[src/rtl/spike_rate_decoder_if.sv]
// Host-side readout bus of the spike rate decoder.
// Carries the channel select, the frame handshake and the status flags.
interface spike_rate_decoder_if #(
    parameter int NCH = 4,
    parameter int CW  = 8
);
    localparam int SW = (NCH > 1) ? $clog2(NCH) : 1;

    logic [SW-1:0] rd_sel;
    logic          frame_ack;
    logic [CW-1:0] rate_out;
    logic          frame_valid;
    logic          overrun;
    logic          busy;

    // host side
    modport master (
        output rd_sel, frame_ack,
        input  rate_out, frame_valid, overrun, busy
    );

    // decoder side
    modport slave (
        input  rd_sel, frame_ack,
        output rate_out, frame_valid, overrun, busy
    );
endinterface

[src/rtl/spike_rate_decoder.sv]
// Spike rate decoder: counts spikes per channel over a programmable window,
// latches completed windows into a shadow bank and exposes them through a
// time-multiplexed readout with a valid/ack handshake and an overrun flag.
//
// state   | meaning
// --------+-----------------------------------------------------------
// S_IDLE  | no window running; waits for enable
// S_COUNT | window in progress; live counters accumulate spikes
module spike_rate_decoder #(
    parameter int NCH   = 4,
    parameter int CW    = 8,
    parameter int WIN_W = 8
) (
    input  logic             clk,
    input  logic             rst,
    input  logic             enable,
    input  logic [WIN_W-1:0] win_len,
    input  logic [NCH-1:0]   spike_in,
    spike_rate_decoder_if.slave bus
);
    localparam int SW = (NCH > 1) ? $clog2(NCH) : 1;

    typedef enum logic {
        S_IDLE,
        S_COUNT
    } state_t;

    state_t           r_state;
    logic [WIN_W-1:0] r_len_q;
    logic [WIN_W-1:0] r_win_cnt;
    logic [CW-1:0]    r_live   [NCH];
    logic [CW-1:0]    r_shadow [NCH];
    logic             r_frame_valid;
    logic             r_overrun;
    logic             r_busy;

    logic [WIN_W-1:0] w_len_eff;
    logic             w_last;
    logic [CW-1:0]    w_live_next [NCH];
    logic [CW-1:0]    w_rd_tbl [2**SW];

    // A zero window length is run as a single-cycle window.
    assign w_len_eff = (win_len == '0) ? WIN_W'(1) : win_len;
    assign w_last    = (r_win_cnt == r_len_q - 1'b1);

    // Saturating increment of each live counter by this cycle's spike.
    always_comb begin
        for (int i = 0; i < NCH; i++) begin
            w_live_next[i] = r_live[i];
            if (spike_in[i] && (r_live[i] != '1)) begin
                w_live_next[i] = r_live[i] + 1'b1;
            end
        end
    end

    // Readout table padded to a power of two so out-of-range selects read 0.
    for (genvar g = 0; g < 2**SW; g++) begin : g_rd
        if (g < NCH) begin : g_ch
            assign w_rd_tbl[g] = r_shadow[g];
        end else begin : g_pad
            assign w_rd_tbl[g] = '0;
        end
    end

    assign bus.rate_out    = w_rd_tbl[bus.rd_sel];
    assign bus.frame_valid = r_frame_valid;
    assign bus.overrun     = r_overrun;
    assign bus.busy        = r_busy;

    // Window sequencing FSM, counters, shadow bank and handshake flags.
    always_ff @(posedge clk or posedge rst) begin
        if (rst) begin
            r_state       <= S_IDLE;
            r_len_q       <= '0;
            r_win_cnt     <= '0;
            r_frame_valid <= 1'b0;
            r_overrun     <= 1'b0;
            r_busy        <= 1'b0;
            for (int i = 0; i < NCH; i++) begin
                r_live[i]   <= '0;
                r_shadow[i] <= '0;
            end
        end else begin
            // An ack retires the pending frame; a close in the same cycle
            // re-raises frame_valid below, so the new frame wins.
            if (bus.frame_ack && r_frame_valid) begin
                r_frame_valid <= 1'b0;
                r_overrun     <= 1'b0;
            end

            case (r_state)
                S_IDLE: begin
                    if (enable) begin
                        r_state   <= S_COUNT;
                        r_busy    <= 1'b1;
                        r_len_q   <= w_len_eff;
                        r_win_cnt <= '0;
                        for (int i = 0; i < NCH; i++) begin
                            r_live[i] <= '0;
                        end
                    end
                end

                S_COUNT: begin
                    if (w_last) begin
                        // Close: the last cycle's spikes are part of this frame,
                        // even if enable drops in that same cycle.
                        for (int i = 0; i < NCH; i++) begin
                            r_shadow[i] <= w_live_next[i];
                            r_live[i]   <= '0;
                        end
                        r_frame_valid <= 1'b1;
                        if (r_frame_valid && !bus.frame_ack) begin
                            r_overrun <= 1'b1;
                        end
                        r_win_cnt <= '0;
                        r_len_q   <= w_len_eff;
                        r_state   <= enable ? S_COUNT : S_IDLE;
                        r_busy    <= enable;
                    end else if (!enable) begin
                        // Abort: partial counts are discarded, no frame.
                        r_state   <= S_IDLE;
                        r_busy    <= 1'b0;
                        r_win_cnt <= '0;
                        for (int i = 0; i < NCH; i++) begin
                            r_live[i] <= '0;
                        end
                    end else begin
                        r_win_cnt <= r_win_cnt + 1'b1;
                        for (int i = 0; i < NCH; i++) begin
                            r_live[i] <= w_live_next[i];
                        end
                    end
                end

                default: begin
                    r_state <= S_IDLE;
                    r_busy  <= 1'b0;
                end
            endcase
        end
    end
endmodule

[src/flat_wrapper.sv]
// flat-port wrapper written by rule: the top's interface ports become plain ports
module spike_rate_decoder_flat 
#(
    parameter int NCH   = 4,
    parameter int CW    = 8,
    parameter int WIN_W = 8
)
  (clk, rst, enable, win_len, spike_in, bus_rd_sel, bus_frame_ack, bus_rate_out, bus_frame_valid, bus_overrun, bus_busy);
  spike_rate_decoder_if #(.NCH(NCH), .CW(CW)) bus_i ();
  input  logic clk;
  input  logic rst;
  input  logic enable;
  input  logic [WIN_W-1:0] win_len;
  input  logic [NCH-1:0] spike_in;
  input wire logic [$bits(bus_i.rd_sel)-1:0] bus_rd_sel;
  input wire logic [$bits(bus_i.frame_ack)-1:0] bus_frame_ack;
  output wire logic [$bits(bus_i.rate_out)-1:0] bus_rate_out;
  output wire logic [$bits(bus_i.frame_valid)-1:0] bus_frame_valid;
  output wire logic [$bits(bus_i.overrun)-1:0] bus_overrun;
  output wire logic [$bits(bus_i.busy)-1:0] bus_busy;
  assign bus_i.rd_sel = bus_rd_sel;
  assign bus_i.frame_ack = bus_frame_ack;
  assign bus_rate_out = bus_i.rate_out;
  assign bus_frame_valid = bus_i.frame_valid;
  assign bus_overrun = bus_i.overrun;
  assign bus_busy = bus_i.busy;
  spike_rate_decoder #(.NCH(NCH), .CW(CW), .WIN_W(WIN_W)) u_core (.clk(clk), .rst(rst), .enable(enable), .win_len(win_len), .spike_in(spike_in), .bus(bus_i));
endmodule
[config.mk]
export PLATFORM = ihp-sg13g2
export DESIGN_NAME = spike_rate_decoder_flat
export DESIGN_NICKNAME = d
export VERILOG_FILES = /design/src/rtl/spike_rate_decoder_if.sv /design/src/rtl/spike_rate_decoder.sv /design/src/flat_wrapper.sv
export SDC_FILE = /design/constraint.sdc
export NUM_CORES = 1
export LEC_CHECK = 0
export ABC_AREA = 1
export ABC_CLOCK_PERIOD_IN_PS = 2400
export BUFFER_PORTS_ARGS = -buffer_cell sg13g2_buf_2
export CAP_MARGIN = 25
export CORE_AREA = 20 20 139 142
export CTS_CLUSTER_SIZE = 8
export DETAILED_ROUTE_END_ITERATION = 10
export DIE_AREA = 0 0 159 162
export PLACE_DENSITY_LB_ADDON = 0.12
export SLEW_MARGIN = 10
export SYNTH_ARGS = -nofsm -noshare
export SYNTH_HDL_FRONTEND = slang
export SYNTH_SLANG_ARGS = --single-unit
export TNS_END_PERCENT = 50
[constraint.sdc]
create_clock -name clk -period 2.4 [get_ports clk]
set_input_delay 0.48 -clock clk [delete_from_list [all_inputs] [get_ports clk]]
set_output_delay 0.48 -clock clk [all_outputs]
set_load 0.005 [all_outputs]
### Word level (Yosys, flattened, before mapping)

Index checks and enable logic that the tools add are counted.

* flip-flop bits (word level): 84
* output and inout bits: 11
* logic and storage cells: 73

* add/sub/neg operators: 6
* magnitude comparators: 1
* equal/unequal tests: 8
* multiplexer cells: 31
* bitwise gates (word level): 2
* reduce and logical (&&, ||, !) cells: 11

Operators by type and width (number)
* 32-bit two-way mux: 3
* 8-bit two-way mux: 12
* 32-bit case mux with 2 select lines: 1
* 8-bit by 1-bit adder with 8-bit output, second input constant: 5
* 8-bit != test, second input constant: 4
* 8-bit case mux with 2 select lines: 2
* 8-bit binary-select mux with 2-bit select: 1
* 1-bit two-way mux: 11
* 8-bit equality test: 1
* 8-bit logical NOT: 1
* 8-bit by 1-bit subtractor with 8-bit output, second input constant: 1
* 1-bit logical AND: 6
* 2-bit AND reduction: 3
* 2-bit != test, second input constant: 2
* 3-bit greater-or-equal comparator, second input constant: 1
* 3-bit != test, second input constant: 1
* 2-bit NOT with 3-bit output: 1
* 1-bit case mux with 2 select lines: 1
* 1-bit logical NOT: 1
* 1-bit NOT: 1

### Depth between registers and ports, before layout

Gate-level depths: netlist of run 1.

* depth in word-level cells: 6
* mapped depth: 15

### Least setup slack after synthesis of run 1

Ideal clock, no wire load.

* kind: in2out
* from: in bus_rd_sel[0]
* to: out bus_rate_out[5]
* arrival: 1.016 ns
* setup slack: 0.904 ns
* stages on the path: 5
* buffers on the path: 2
* cell sequence: buf_1 inv_1 buf_1 nand2_1 a22oi_1

* longest elaborated chain between the ends: 4

Ends and longest elaborated chain
* from (decl): RTL line flat_wrapper.sv:15 `input wire logic [$bits(bus_i.rd_sel)-1:0] bus_rd_sel;`
* 2-bit NOT with 3-bit output (implied by the code): RTL line spike_rate_decoder.sv:65 `assign bus.rate_out = w_rd_tbl[bus.rd_sel];`
* 8-bit binary-select mux with 2-bit select: RTL line spike_rate_decoder.sv:65
* 8-bit two-way mux (implied by the code) (2 in a row): RTL line spike_rate_decoder.sv:65
* to (decl): RTL line flat_wrapper.sv:17 `output wire logic [$bits(bus_i.rate_out)-1:0] bus_rate_out;`

No other way between the ends. The select of a mux whose other input is x is not followed.

### Worst setup path in the final report of run 1

* from: reg u_core.r_len_q[1]
* to: reg u_core.r_shadow[8] in the netlist's numbering

* longest elaborated chain between the ends: 3

Ends and longest elaborated chain
* from (decl): RTL line spike_rate_decoder.sv:29 `logic [WIN_W-1:0] r_len_q;`
* from (signal assigned): RTL line spike_rate_decoder.sv:96 `r_len_q <= w_len_eff;`
* from (signal assigned): RTL line spike_rate_decoder.sv:117 `r_len_q <= w_len_eff;`
* 8-bit by 1-bit subtractor with 8-bit output: RTL line spike_rate_decoder.sv:44 `assign w_last = (r_win_cnt == r_len_q - 1'b1);`
* 8-bit equality test: RTL line spike_rate_decoder.sv:44
* 2-bit AND reduction (no source line)
* to (signal, indexed assignment): RTL line spike_rate_decoder.sv:109 `r_shadow[i] <= w_live_next[i];`
* to (decl): RTL line spike_rate_decoder.sv:32 `logic [CW-1:0] r_shadow [NCH];`

No other way between the ends.
A chain may end at the register's enable or synchronous reset.

==> impl_results.md, run 1 <==
- Number of global-route vias before repair: 3964
- Net Sw Power: 695.5 µW
- Post-Syn Nets: 596
- Final hold violation count: 0
- # fillers: 715
- Die area: 25760 µm²
- Buf/Inv on CP: 3
- Startpoint types: register
- Pint: 2.932 mW
- Clock share of power: 24.3%
- Most crowded layer after global routing: Metal2
- CTS buffer count: 17
- Pwr dens: 400.2 nW/µm²
- I/O Buffers: 28
- Status: complete, but fails checks
- Global route overflow: 0
- Max incr delay on CP: 300 ps
- Wire per inst: 20.77 µm
- # H-tree levels: 4
- Ys flop type: dfrbpq_1
- Post-route setup slack: 586.3 ps
- Initial antenna violation count: 0
- Setup violations, final: 0
- # rows: 31
- Max clock buf depth: 2
- Drt pass-1 iters: 5
- Slew Viols, Final: 0
- Final core utilization: 65.26%
- WL Metal4: 495 µm
- # placed instances: 629
- Die span in x: 159 µm
- Fin cells: 658
- Gr usage total: 7.681%
- Metal2 Resource Use GR: 19.69%
- # Post-CTS Setup Buffers: 0
- Final Cycle Share: 75.57%
- Total Wirelength: 13670 µm
- Routed via count: 3891
- Synth cell types: 23
- Combinational power share: 10.7%
- Clk root buf: buf_4
- DRC errors left: 0
- Initial DRC Count: 217
- Critical Path Fanout Max: 8
- Area of the multi-input gates: 3485 µm²
- TritonCTS clock tree: built
- DR WL Metal3: 5887 µm
- Unrepaired setup endpoints after global routing: no
- Clock Skews: 3.414 ps
- Commonest non-fill, non-tap cell in the layout: nand2_1
- Nets@finish: 666
- Failing checks: fanout limit
- Switching Share: 19.17%
- Syn Inst Count: 578
- Share of cells above drive strength 1: 7.447%
- Tap cells: 0
- CP required: 2620 ps
- Final ANT Viol Nets: 0
- Synth-to-Final Area Change: 9.680%
- Die height: 162 µm
- Data arrival time of the worst path: 2030 ps
- Worst IR Drop VDD: 15.39 mV
- Post_cts resized: 0
- GRT Metal4 Usage: 0.2503%
- Most frequent cells in the layout: nand2_1 (150), dfrbpq_1 (84), inv_1 (80)
- Metal3 Use GR: 11.83%
- # IOs: 29
- Clock sink count: 84
- Max Fclk: 551.4 MHz
- Largest delay share family, worst path: simple AND/OR/NAND/NOR gates
- Yosys reg bits: 84
- Initial Util: 59.50%
- First-pass GRT wire length: 23310 µm
- Final hold slack: 286.5 ps
- Clock Latency Late Sink: 340 ps
- Core box area: 13890 µm²
- Register area share after synthesis: 49.78%
- Crit path top cell by count: nand3_1
- Worst-Margin Slew: 324.7 ps
- Max-fanout violation count: 1
- Setup WS pre-CTS: 568.6 ps
- Largest net degree at the start of global routing: 17
- Syn Area/Cell: 14.30 µm²
- Post-synthesis cell area: 8266 µm²
- Vias/cell: 5.913
- RePlAce Congestion: 0.5058
- Crit. End Element: register
- Worst path cell trace: nor2_2 > nand3_1 > nor2_2 > nand3_1 > nand3_1 > inv_1 > nor2_1 > nand3_1 > buf_1 > buf_1 > nor2_1 > a21oi_1
- Max cap viols: 0
- Reg area: 4115 µm²
- Final TNS setup: 0 ps
- ANT cells: 0
- Max-slew headroom: 87.05%
- YS warnings: 1
- Worst-path clk slew: 30 ps
- Crit-path slowest cell: nand3_1
- Hpwl dp: 10760 µm
- WS Path Type: reg2reg
- Hold Path Class: reg2reg
- Sequential fraction of design power: 65.0%
- Final min period: 1814 ps
- Leak: 340.9 nW
- Hold Buf Count CTS: 0
- Wl on Metal2: 7282 µm
## registers in the layout, summed over array words and instances (netlist names)
name and cells:
u_core.r_win_cnt 8, u_core.r_live 32, u_core.r_state 1, u_core.r_len_q 8, u_core.bus.overrun 1, u_core.bus.busy 1, u_core.r_shadow 32, u_core.bus.frame_valid 1
## path summary, 6_finish.rpt
kind / startpoint / endpoint / slack (ps) / cells after the start
max in group asynchronous: rst / u_core.r_live[11]$_DFFE_PP0P_ / 1380 / 4
setup / recovery: u_core.r_len_q[1]$_DFFE_PP0P_ / u_core.r_shadow[8]$_DFFE_PP0P_ / 590 / 12
min in group asynchronous: rst / u_core.r_live[20]$_DFFE_PP0P_ / 500 / 2
setup reg to reg: u_core.r_len_q[1]$_DFFE_PP0P_ / u_core.r_shadow[8]$_DFFE_PP0P_ / 590 / 12
hold reg to reg: u_core.r_shadow[17]$_DFFE_PP0P_ / u_core.r_shadow[17]$_DFFE_PP0P_ / 290 / 2
hold / removal: u_core.r_shadow[17]$_DFFE_PP0P_ / u_core.r_shadow[17]$_DFFE_PP0P_ / 290 / 2
## layer usage
metal   up-vias  part of all wire [%]
Metal1     2089                     -
Metal2     1705                    53
Metal3       97                    43
Metal4        0                   3.6
Metal5        -                     0
## synth_stat cells, types with 3 or more instances
cell	instances	area, µm²
nand2_1	150	1089
dfrbpq_1	84	4115
inv_1	68	370.1
a21oi_1	67	607.8
nor2_1	54	391.9
nand4_1	33	359.3
nand3_1	21	190.5
buf_1	18	130.6
xnor2_1	18	261.3
xor2_1	13	188.7
o21ai_1	10	90.72
a22oi_1	8	86.79
nor3_1	8	72.58
buf_2	5	45.36
buf_4	5	72.58
nand2b_1	3	27.22
nor2b_1	3	27.22
## logic make-up after synthesis
group | synth area share, %
and+or+nand+nor | 27.06
buffers and inverters | 8.056
AOI/OAI and AO/OA | 9.654
DFF | 49.78
xor gates and xnor gates | 5.444
## area by class of cell
| cell class | instances | area share, % |
|---|---|---|
| multi-input cells | 396 | 38.44 |
| flip-flops and latches | 84 | 45.39 |
| repair buffers | 81 | 7.044 |
| clock buffers | 17 | 4.323 |
| inverters | 68 | 4.082 |
| clock inverters | 12 | 0.7204 |
## power groups by stage
stage | Clock [mW] | Sequential (mW) | Combinational (mW)
after detailed placement | 0 | 2.38 | 0.390
after floorplan | 0 | 2.34 | 0.280
final | 0.882 | 2.36 | 0.389
after CTS | 0.895 | 2.36 | 0.393
after global routing | 0.950 | 2.38 | 0.450
after global placement | 0 | 2.37 | 0.380
## tightest hold or removal path, cell delays in order (launching register included)
cell and delay (ps):
dfrbpq_1 180, inv_1 30, a21oi_1 50
## per-stage QoR
step	power [mW]	instance area, µm²
after floorplan	2.617	8266
after global routing	3.779	9067
after detailed placement	2.769	8609
after CTS	3.648	9067
final	3.628	9067
after global placement	2.753	8609
Power figures use the tool's default switching activity.
==> run 2: changes to the inputs <==
--- a/config.mk
+++ b/config.mk
@@ -6,7 +6,7 @@
 export NUM_CORES = 1
 export LEC_CHECK = 0
 export ABC_AREA = 1
-export ABC_CLOCK_PERIOD_IN_PS = 2400
+export ABC_CLOCK_PERIOD_IN_PS = 1900
 export BUFFER_PORTS_ARGS = -buffer_cell sg13g2_buf_2
 export CAP_MARGIN = 25
 export CORE_AREA = 20 20 139 142
==> constraint.sdc (replaced) <==
create_clock -name clk -period 1.9 [get_ports clk]
set_input_delay 0.38 -clock clk [delete_from_list [all_inputs] [get_ports clk]]
set_output_delay 0.38 -clock clk [all_outputs]
set_load 0.005 [all_outputs]
==> run 2 against run 1 <==
Effect of this change:
- the flow still finishes with violations (fanout limit)
- count of clock-buffer cells in the layout is the same
- first-iteration DRC count shrank 10%
- routed wire length grew 1.4%
- clock skew is essentially flat
- register-to-register slack lost 350 ps
- sequential power grew 26%
- design area grew 0.38%
- non-clock buffer count grew 3
- critical path type unchanged
==> impl_results.md, run 2 (synthesis gave the netlist of run 1 again) <==
- Max-slew headroom: 89.35% (was 87.05%)
- Synth-to-Final Area Change: 10.10% (was 9.680%)
- Final hold violation count: 0 (unchanged)
- Max-fanout violation count: 1 (unchanged)
- Initial DRC Count: 195 (was 217)
- Metal3 Use GR: 11.48% (was 11.83%)
- Area of the multi-input gates: 3485 µm² (unchanged)
- Die height: 162 µm (unchanged)
- Max Fclk: 600.6 MHz (was 551.4 MHz)
- Routed via count: 3914 (was 3891)
- Crit. End Element: register (unchanged)
- Metal2 Resource Use GR: 19.86% (was 19.69%)
- Switching Share: 19.17% (about the same)
- Clk root buf: buf_4 (unchanged)
- Max cap viols: 0 (unchanged)
- Combinational power share: 10.8% (was 10.7%)
- Wl on Metal2: 7545 µm (was 7282 µm)
- Slew Viols, Final: 0 (unchanged)
- Most frequent cells in the layout: nand2_1 (150), dfrbpq_1 (84), inv_1 (79) (was nand2_1 (150), dfrbpq_1 (84), inv_1 (80))
- Pint: 3.705 mW (was 2.932 mW)
- Status: complete, but fails checks (unchanged)
- DRC errors left: 0 (unchanged)
- Gr usage total: 7.616% (was 7.681%)
- Initial antenna violation count: 0 (unchanged)
- DR WL Metal3: 5906 µm (was 5887 µm)
- TritonCTS clock tree: built (unchanged)
- Unrepaired setup endpoints after global routing: no (unchanged)
- Tap cells: 0 (unchanged)
- Worst-path clk slew: 40 ps (was 30 ps)
- Commonest non-fill, non-tap cell in the layout: nand2_1 (unchanged)
- Final hold slack: 162.4 ps (was 286.5 ps)
- Wire per inst: 20.97 µm (was 20.77 µm)
- Largest delay share family, worst path: simple AND/OR/NAND/NOR gates (unchanged)
- Drt pass-1 iters: 4 (was 5)
- Clock Latency Late Sink: 340 ps (about the same)
- Post_cts resized: 0 (unchanged)
- Hold Buf Count CTS: 0 (unchanged)
- Total Wirelength: 13860 µm (was 13670 µm)
- Hpwl dp: 10910 µm (was 10760 µm)
- Die span in x: 159 µm (unchanged)
- Total Power Consumption: 4.584 mW (was 3.628 mW)
- Core box area: 13890 µm² (unchanged)
- Critical Path Fanout Max: 8 (unchanged)
- Final ANT Viol Nets: 0 (unchanged)
- # H-tree levels: 4 (unchanged)
- Reg area: 4115 µm² (unchanged)
- Reg2reg setup slack: 230 ps (was 590 ps)
- Worst IR Drop VDD: 7.941 mV (was 15.39 mV)
- Failing checks: fanout limit (unchanged)
- CP required: 2120 ps (was 2620 ps)
- Nets@finish: 669 (was 666)
- Max clock buf depth: 2 (unchanged)
- WS Path Type: reg2reg (unchanged)
- Pwr dens: 503.7 nW/µm² (was 400.2 nW/µm²)
- Buf/Inv on CP: 3 (unchanged)
- Leak: 341.6 nW (was 340.9 nW)
- Startpoint types: register (unchanged)
- Final TNS setup: 0 ps (unchanged)
- # fillers: 710 (was 715)
- Worst path cell trace: nor2_2 > nand3_1 > nor2_2 > nand2_1 > nand2_1 > xnor2_1 > nor2_1 > nand3_1 > buf_4 > buf_1 > buf_1 > nor2_1 > a21oi_1 (was nor2_2 > nand3_1 > nor2_2 > nand3_1 > nand3_1 > inv_1 > nor2_1 > nand3_1 > buf_1 > buf_1 > nor2_1 > a21oi_1)
- Hold Path Class: in2reg (was reg2reg)
- # rows: 31 (unchanged)
- Initial Util: 59.50% (unchanged)
- CTS buffer count: 17 (unchanged)
- First-pass GRT wire length: 23040 µm (was 23310 µm)
- Setup violations, final: 0 (unchanged)
- Worst-Margin Slew: 267.0 ps (was 324.7 ps)
- GRT Metal4 Usage: 0.2324% (was 0.2503%)
- Number of global-route vias before repair: 3891 (was 3964)
- Data arrival time of the worst path: 1890 ps (was 2030 ps)
- WL Metal4: 408 µm (was 495 µm)
- Global route overflow: 0 (unchanged)
- Max incr delay on CP: 210 ps (was 300 ps)
- Crit-path slowest cell: dfrbpq_1 (was nand3_1)
- Vias/cell: 5.921 (was 5.913)
- Share of cells above drive strength 1: 8.018% (was 7.447%)
- Largest net degree at the start of global routing: 17 (unchanged)
- Sequential fraction of design power: 64.9% (was 65.0%)
- Biggest regs: u_core.r_live (32), u_core.r_shadow (32) (unchanged)
- Clock Skews: 3.210 ps (was 3.414 ps)
- Die area: 25760 µm² (unchanged)
- Final Cycle Share: 87.64% (was 75.57%)
- Clock sink count: 84 (unchanged)
- Final min period: 1665 ps (was 1814 ps)
- I/O Buffers: 28 (unchanged)
- Most crowded layer after global routing: Metal2 (unchanged)
- Net Sw Power: 878.6 µW (was 695.5 µW)
- # IOs: 29 (unchanged)
- Clock share of power: 24.4% (was 24.3%)
- RePlAce Congestion: 0.5114 (was 0.5058)
- ANT cells: 0 (unchanged)
==> run 2: final cells by class <==
type	count	share of cell area, %
clock inverters	12	0.7177
repair buffers	84	7.376
inverters	68	4.087
flip-flops and latches	84	45.22
clock buffers	17	4.306
multi-input cells	396	38.30
==> run 2: power by group through the flow <==
| stage | Sequential (mW) | Combinational [mW] | Clock, mW |
|---|---|---|---|
| after floorplan | 2.95 | 0.354 | 0 |
| after global routing | 3.00 | 0.562 | 1.21 |
| final | 2.97 | 0.493 | 1.12 |
| after CTS | 2.98 | 0.496 | 1.14 |
| after global placement | 3.00 | 0.477 | 0 |
| after detailed placement | 3.00 | 0.495 | 0 |
==> run 2: what timing repair did <==
action / CTS / global route
setup buffers: 0 / 1
endpoints found under the setup margin: 0 / 13
endpoints found under the hold margin: 0 / 0
==> run 2: path summary, 6_finish.rpt <==
check,endpoint,from,cells past startpoint
max in group asynchronous,u_core.r_live[5]$_DFFE_PP0P_,rst,4
setup reg to reg,u_core.r_shadow[3]$_DFFE_PP0P_,u_core.r_len_q[1]$_DFFE_PP0P_,13
hold reg to reg,u_core.r_shadow[22]$_DFFE_PP0P_,u_core.r_shadow[22]$_DFFE_PP0P_,2
setup / recovery,u_core.r_shadow[3]$_DFFE_PP0P_,u_core.r_len_q[1]$_DFFE_PP0P_,13
hold / removal,u_core.r_state$_DFF_PP0_,enable,1
min in group asynchronous,u_core.r_len_q[7]$_DFFE_PP0P_,rst,2
==> run 2: layer usage <==
metal   part of all wire, %  vias to the layer above
Metal5                    0                        -
Metal4                  2.9                        0
Metal3                   43                       83
Metal2                   54                     1738
Metal1                    -                     2093
==> run 2: worst reg2reg max path, stage by stage (launching register included) <==
cell	delay, ps
dfrbpq_1	210
nor2_2	100
nand3_1	180
nor2_2	90
nand2_1	80
nand2_1	50
xnor2_1	90
nor2_1	130
nand3_1	110
buf_4	110
buf_1	130
buf_1	150
nor2_1	80
a21oi_1	40
==> run 2: metrics by stage <==
stage | setup slack, ps | std cells | cell area, µm² | utilization [%]
final | 234.9 | 661 | 9101 | 65.51
after global placement | 263.1 | 631 | 8629 | 62.11
after floorplan | 580.2 | 578 | 8268 | -
after detailed placement | 173.5 | 631 | 8629 | 62.11
after CTS | 165.4 | 660 | 9087 | 65.40
after global routing | 76.02 | 661 | 9101 | 65.51
==> run 3: changes to the inputs <==
--- a/config.mk
+++ b/config.mk
@@ -10,6 +10,7 @@
 export BUFFER_PORTS_ARGS = -buffer_cell sg13g2_buf_2
 export CAP_MARGIN = 25
 export CORE_AREA = 20 20 139 142
+export CTS_BUF_LIST = sg13g2_buf_8 sg13g2_buf_16
 export CTS_CLUSTER_SIZE = 8
 export DETAILED_ROUTE_END_ITERATION = 10
 export DIE_AREA = 0 0 159 162
==> constraint.sdc (replaced) <==
create_clock -name clk -period 1.9 [get_ports clk]
set_input_delay 0.285 -clock clk [delete_from_list [all_inputs] [get_ports clk]]
set_output_delay 0.285 -clock clk [all_outputs]
set_load 0.005 [all_outputs]
==> run 3 against run 2 <==
Effect of this change:
- first-iteration DRC count rose by 14%
- largest cell class unchanged
- cell count decreased by 0.30%
- non-clock buffer count is 2 lower
- maximum frequency decreased by 2.7%
- the flow still finishes with violations (fanout limit)
- highest routed layer unchanged
- utilization grew 2.4 points
==> impl_results.md, run 3 (synthesis gave the netlist of run 1 again) <==
- Setup WS pre-CTS: 195.7 ps (was 173.5 ps)
- Share of cells above drive strength 1: 8.194% (was 8.018%)
- Die area: 25760 µm² (unchanged)
- Max cap viols: 0 (unchanged)
- Hold Path Class: in2reg (unchanged)
- # placed instances: 630 (was 631)
- Pint: 4.332 mW (was 3.705 mW)
- Net Sw Power: 975.9 µW (was 878.6 µW)
- Die height: 162 µm (unchanged)
- DRC errors left: 0 (unchanged)
- Clk root buf: buf_8 (was buf_4)
- Hold EP: u_core.r_state$_DFF_PP0_ (unchanged)
- RePlAce Congestion: 0.5111 (was 0.5114)
- Unrepaired setup endpoints after global routing: no (unchanged)
- Switching Share: 18.38% (was 19.17%)
- Clock Skews: 2.270 ps (was 3.210 ps)
- Final ANT Viol Nets: 0 (unchanged)
- Sequential fraction of design power: 56.1% (was 64.9%)
- Total Power Consumption: 5.309 mW (was 4.584 mW)
- CP required: 2070 ps (was 2120 ps)
- Final min period: 1711 ps (was 1665 ps)
- ANT cells: 0 (unchanged)
- Clock sink count: 84 (unchanged)
- Worst IR Drop VDD: 8.239 mV (was 7.941 mV)
- I/O Buffers: 28 (unchanged)
- Worst r2r src: u_core.r_len_q[1]$_DFFE_PP0P_ (unchanged)
- Total Wirelength: 13670 µm (was 13860 µm)
- Leak: 334.6 nW (was 341.6 nW)
- Global route overflow: 0 (unchanged)
- CP Launch Point: u_core.r_len_q[1]$_DFFE_PP0P_ (unchanged)
- First-pass GRT wire length: 22630 µm (was 23040 µm)
- Drt pass-1 iters: 4 (unchanged)
- Worst-path clk slew: 30 ps (was 40 ps)
- Clock share of power: 34.6% (was 24.4%)
- Hpwl dp: 10560 µm (was 10910 µm)
- Gr usage total: 7.447% (was 7.616%)
- Setup violations, final: 0 (unchanged)
- Fin cells: 659 (was 661)
- Clock Latency Late Sink: 290 ps (was 340 ps)
- Max clock buf depth: 2 (unchanged)
- Tap cells: 0 (unchanged)
- Startpoint types: register (unchanged)
- Combinational power share: 9.3% (was 10.8%)
- Wire per inst: 20.75 µm (was 20.97 µm)
- Hold Buf Count CTS: 0 (unchanged)
- Slew Viols, Final: 0 (unchanged)
- R2R cell count: 12 (was 13)
- Failing checks: fanout limit (unchanged)
- # H-tree levels: 4 (unchanged)
- Final TNS setup: 0 ps (unchanged)
- Initial antenna violation count: 0 (unchanged)
- Number of global-route vias before repair: 3819 (was 3891)
- Largest net degree at the start of global routing: 17 (unchanged)
- Final hold violation count: 0 (unchanged)
- Pwr dens: 562.3 nW/µm² (was 503.7 nW/µm²)
- # IOs: 29 (unchanged)
- Initial Util: 59.50% (unchanged)
- Reg2reg setup slack: 190 ps (was 230 ps)
- Crit. End Element: register (unchanged)
- Final Cycle Share: 90.05% (was 87.64%)
- Critical Path Fanout Max: 8 (unchanged)
- Worst reg2reg endpoint: u_core.r_shadow[1]$_DFFE_PP0P_ (was u_core.r_shadow[3]$_DFFE_PP0P_)
- Hold path start: enable (unchanged)
- Synth-to-Final Area Change: 14.20% (was 10.10%)
- CTS buffer count: 17 (unchanged)
- Max-fanout violation count: 1 (unchanged)
- Post_cts resized: 0 (unchanged)
- # rows: 31 (unchanged)
- Worst Hold Depth: 1 (unchanged)
- Vias/cell: 6.017 (was 5.921)
- Core box area: 13890 µm² (unchanged)
- Nets@finish: 667 (was 669)
- # Post-CTS Setup Buffers: 0 (unchanged)
- Status: complete, but fails checks (unchanged)
- Post-route setup slack: 189.1 ps (was 234.9 ps)
- Max Fclk: 584.5 MHz (was 600.6 MHz)
- Initial DRC Count: 223 (was 195)
- Max-slew headroom: 88.33% (was 89.35%)
- Routed via count: 3965 (was 3914)
- Most frequent cells in the layout: nand2_1 (150), dfrbpq_1 (84), inv_1 (79) (unchanged)
- Data arrival time of the worst path: 1880 ps (was 1890 ps)
- Biggest regs: u_core.r_live (32), u_core.r_shadow (32) (unchanged)
- Die span in x: 159 µm (unchanged)
- WS Path Type: reg2reg (unchanged)
- Commonest non-fill, non-tap cell in the layout: nand2_1 (unchanged)
- DP Area: 8626 µm² (was 8629 µm²)
- TritonCTS clock tree: built (unchanged)
- Design Area, Final: 9440 µm² (was 9101 µm²)
- Worst-Margin Slew: 292.7 ps (was 267.0 ps)
run 3: cell types whose count changed in the layout (fill, tap and decap cells not counted), sizes merged:
cell  previous run  this run
buf            101        99
run 3: critical path, stage by stage (launching register included):
cell	delay, ps
dfrbpq_1	210
nor2_2	100
nand3_1	180
nand2_1	80
nand2_1	70
xnor2_1	80
nand2_1	90
nor2_1	90
nand3_1	240
buf_1	190
buf_1	150
nor2_1	80
a21oi_1	40
run 3: layout make-up:
type,instances,area (µm²)
Inverter,68,372.0
Sequential cell,84,4115
Clock inverter,12,65.32
Fill cell,665,4453
Timing Repair Buffer,82,653.2
Clock buffer,17,749.3
Multi-Input combinational cell,396,3485
run 3: worst max path at each step:
stage / end / slack [ps] / cells after the start
6_report: u_core.r_shadow[1]$_DFFE_PP0P_ / 190 / 12
3_3_place_gp: u_core.r_shadow[3]$_DFFE_PP0P_ / 260 / 12
3_5_place_dp: u_core.r_shadow[1]$_DFFE_PP0P_ / 200 / 12
2_1_floorplan: u_core.r_shadow[13]$_DFFE_PP0P_ / 600 / 13
5_1_grt: u_core.r_shadow[0]$_DFFE_PP0P_ / 3 / 12
4_1_cts: u_core.r_shadow[1]$_DFFE_PP0P_ / 200 / 12
run 3: through the flow:
step	hold slack, ps	utilization [%]
floorplan	266.1	-
global placement	280.3	62.09
detailed placement	281.0	62.09
CTS	99.48	67.95
global route	101.8	67.95
finish	117.8	67.95
run 3: power groups by stage:
stage / logic, mW / registers [mW] / clock network (mW)
after CTS: 0.498 / 2.99 / 1.86
after detailed placement: 0.493 / 3.00 / 0
after floorplan: 0.354 / 2.95 / 0
after global placement: 0.477 / 3.00 / 0
final: 0.493 / 2.98 / 1.84
after global routing: 0.565 / 3.01 / 1.92
run 3: per-layer routing:
layer	wire, µm	track usage (%)	part of all wire, %	up-vias
Metal5	0	0	0	-
Metal4	541	0	4.0	0
Metal3	5861	11.39	43	113
Metal2	7271	19.44	53	1778
Metal1	-	-	-	2074
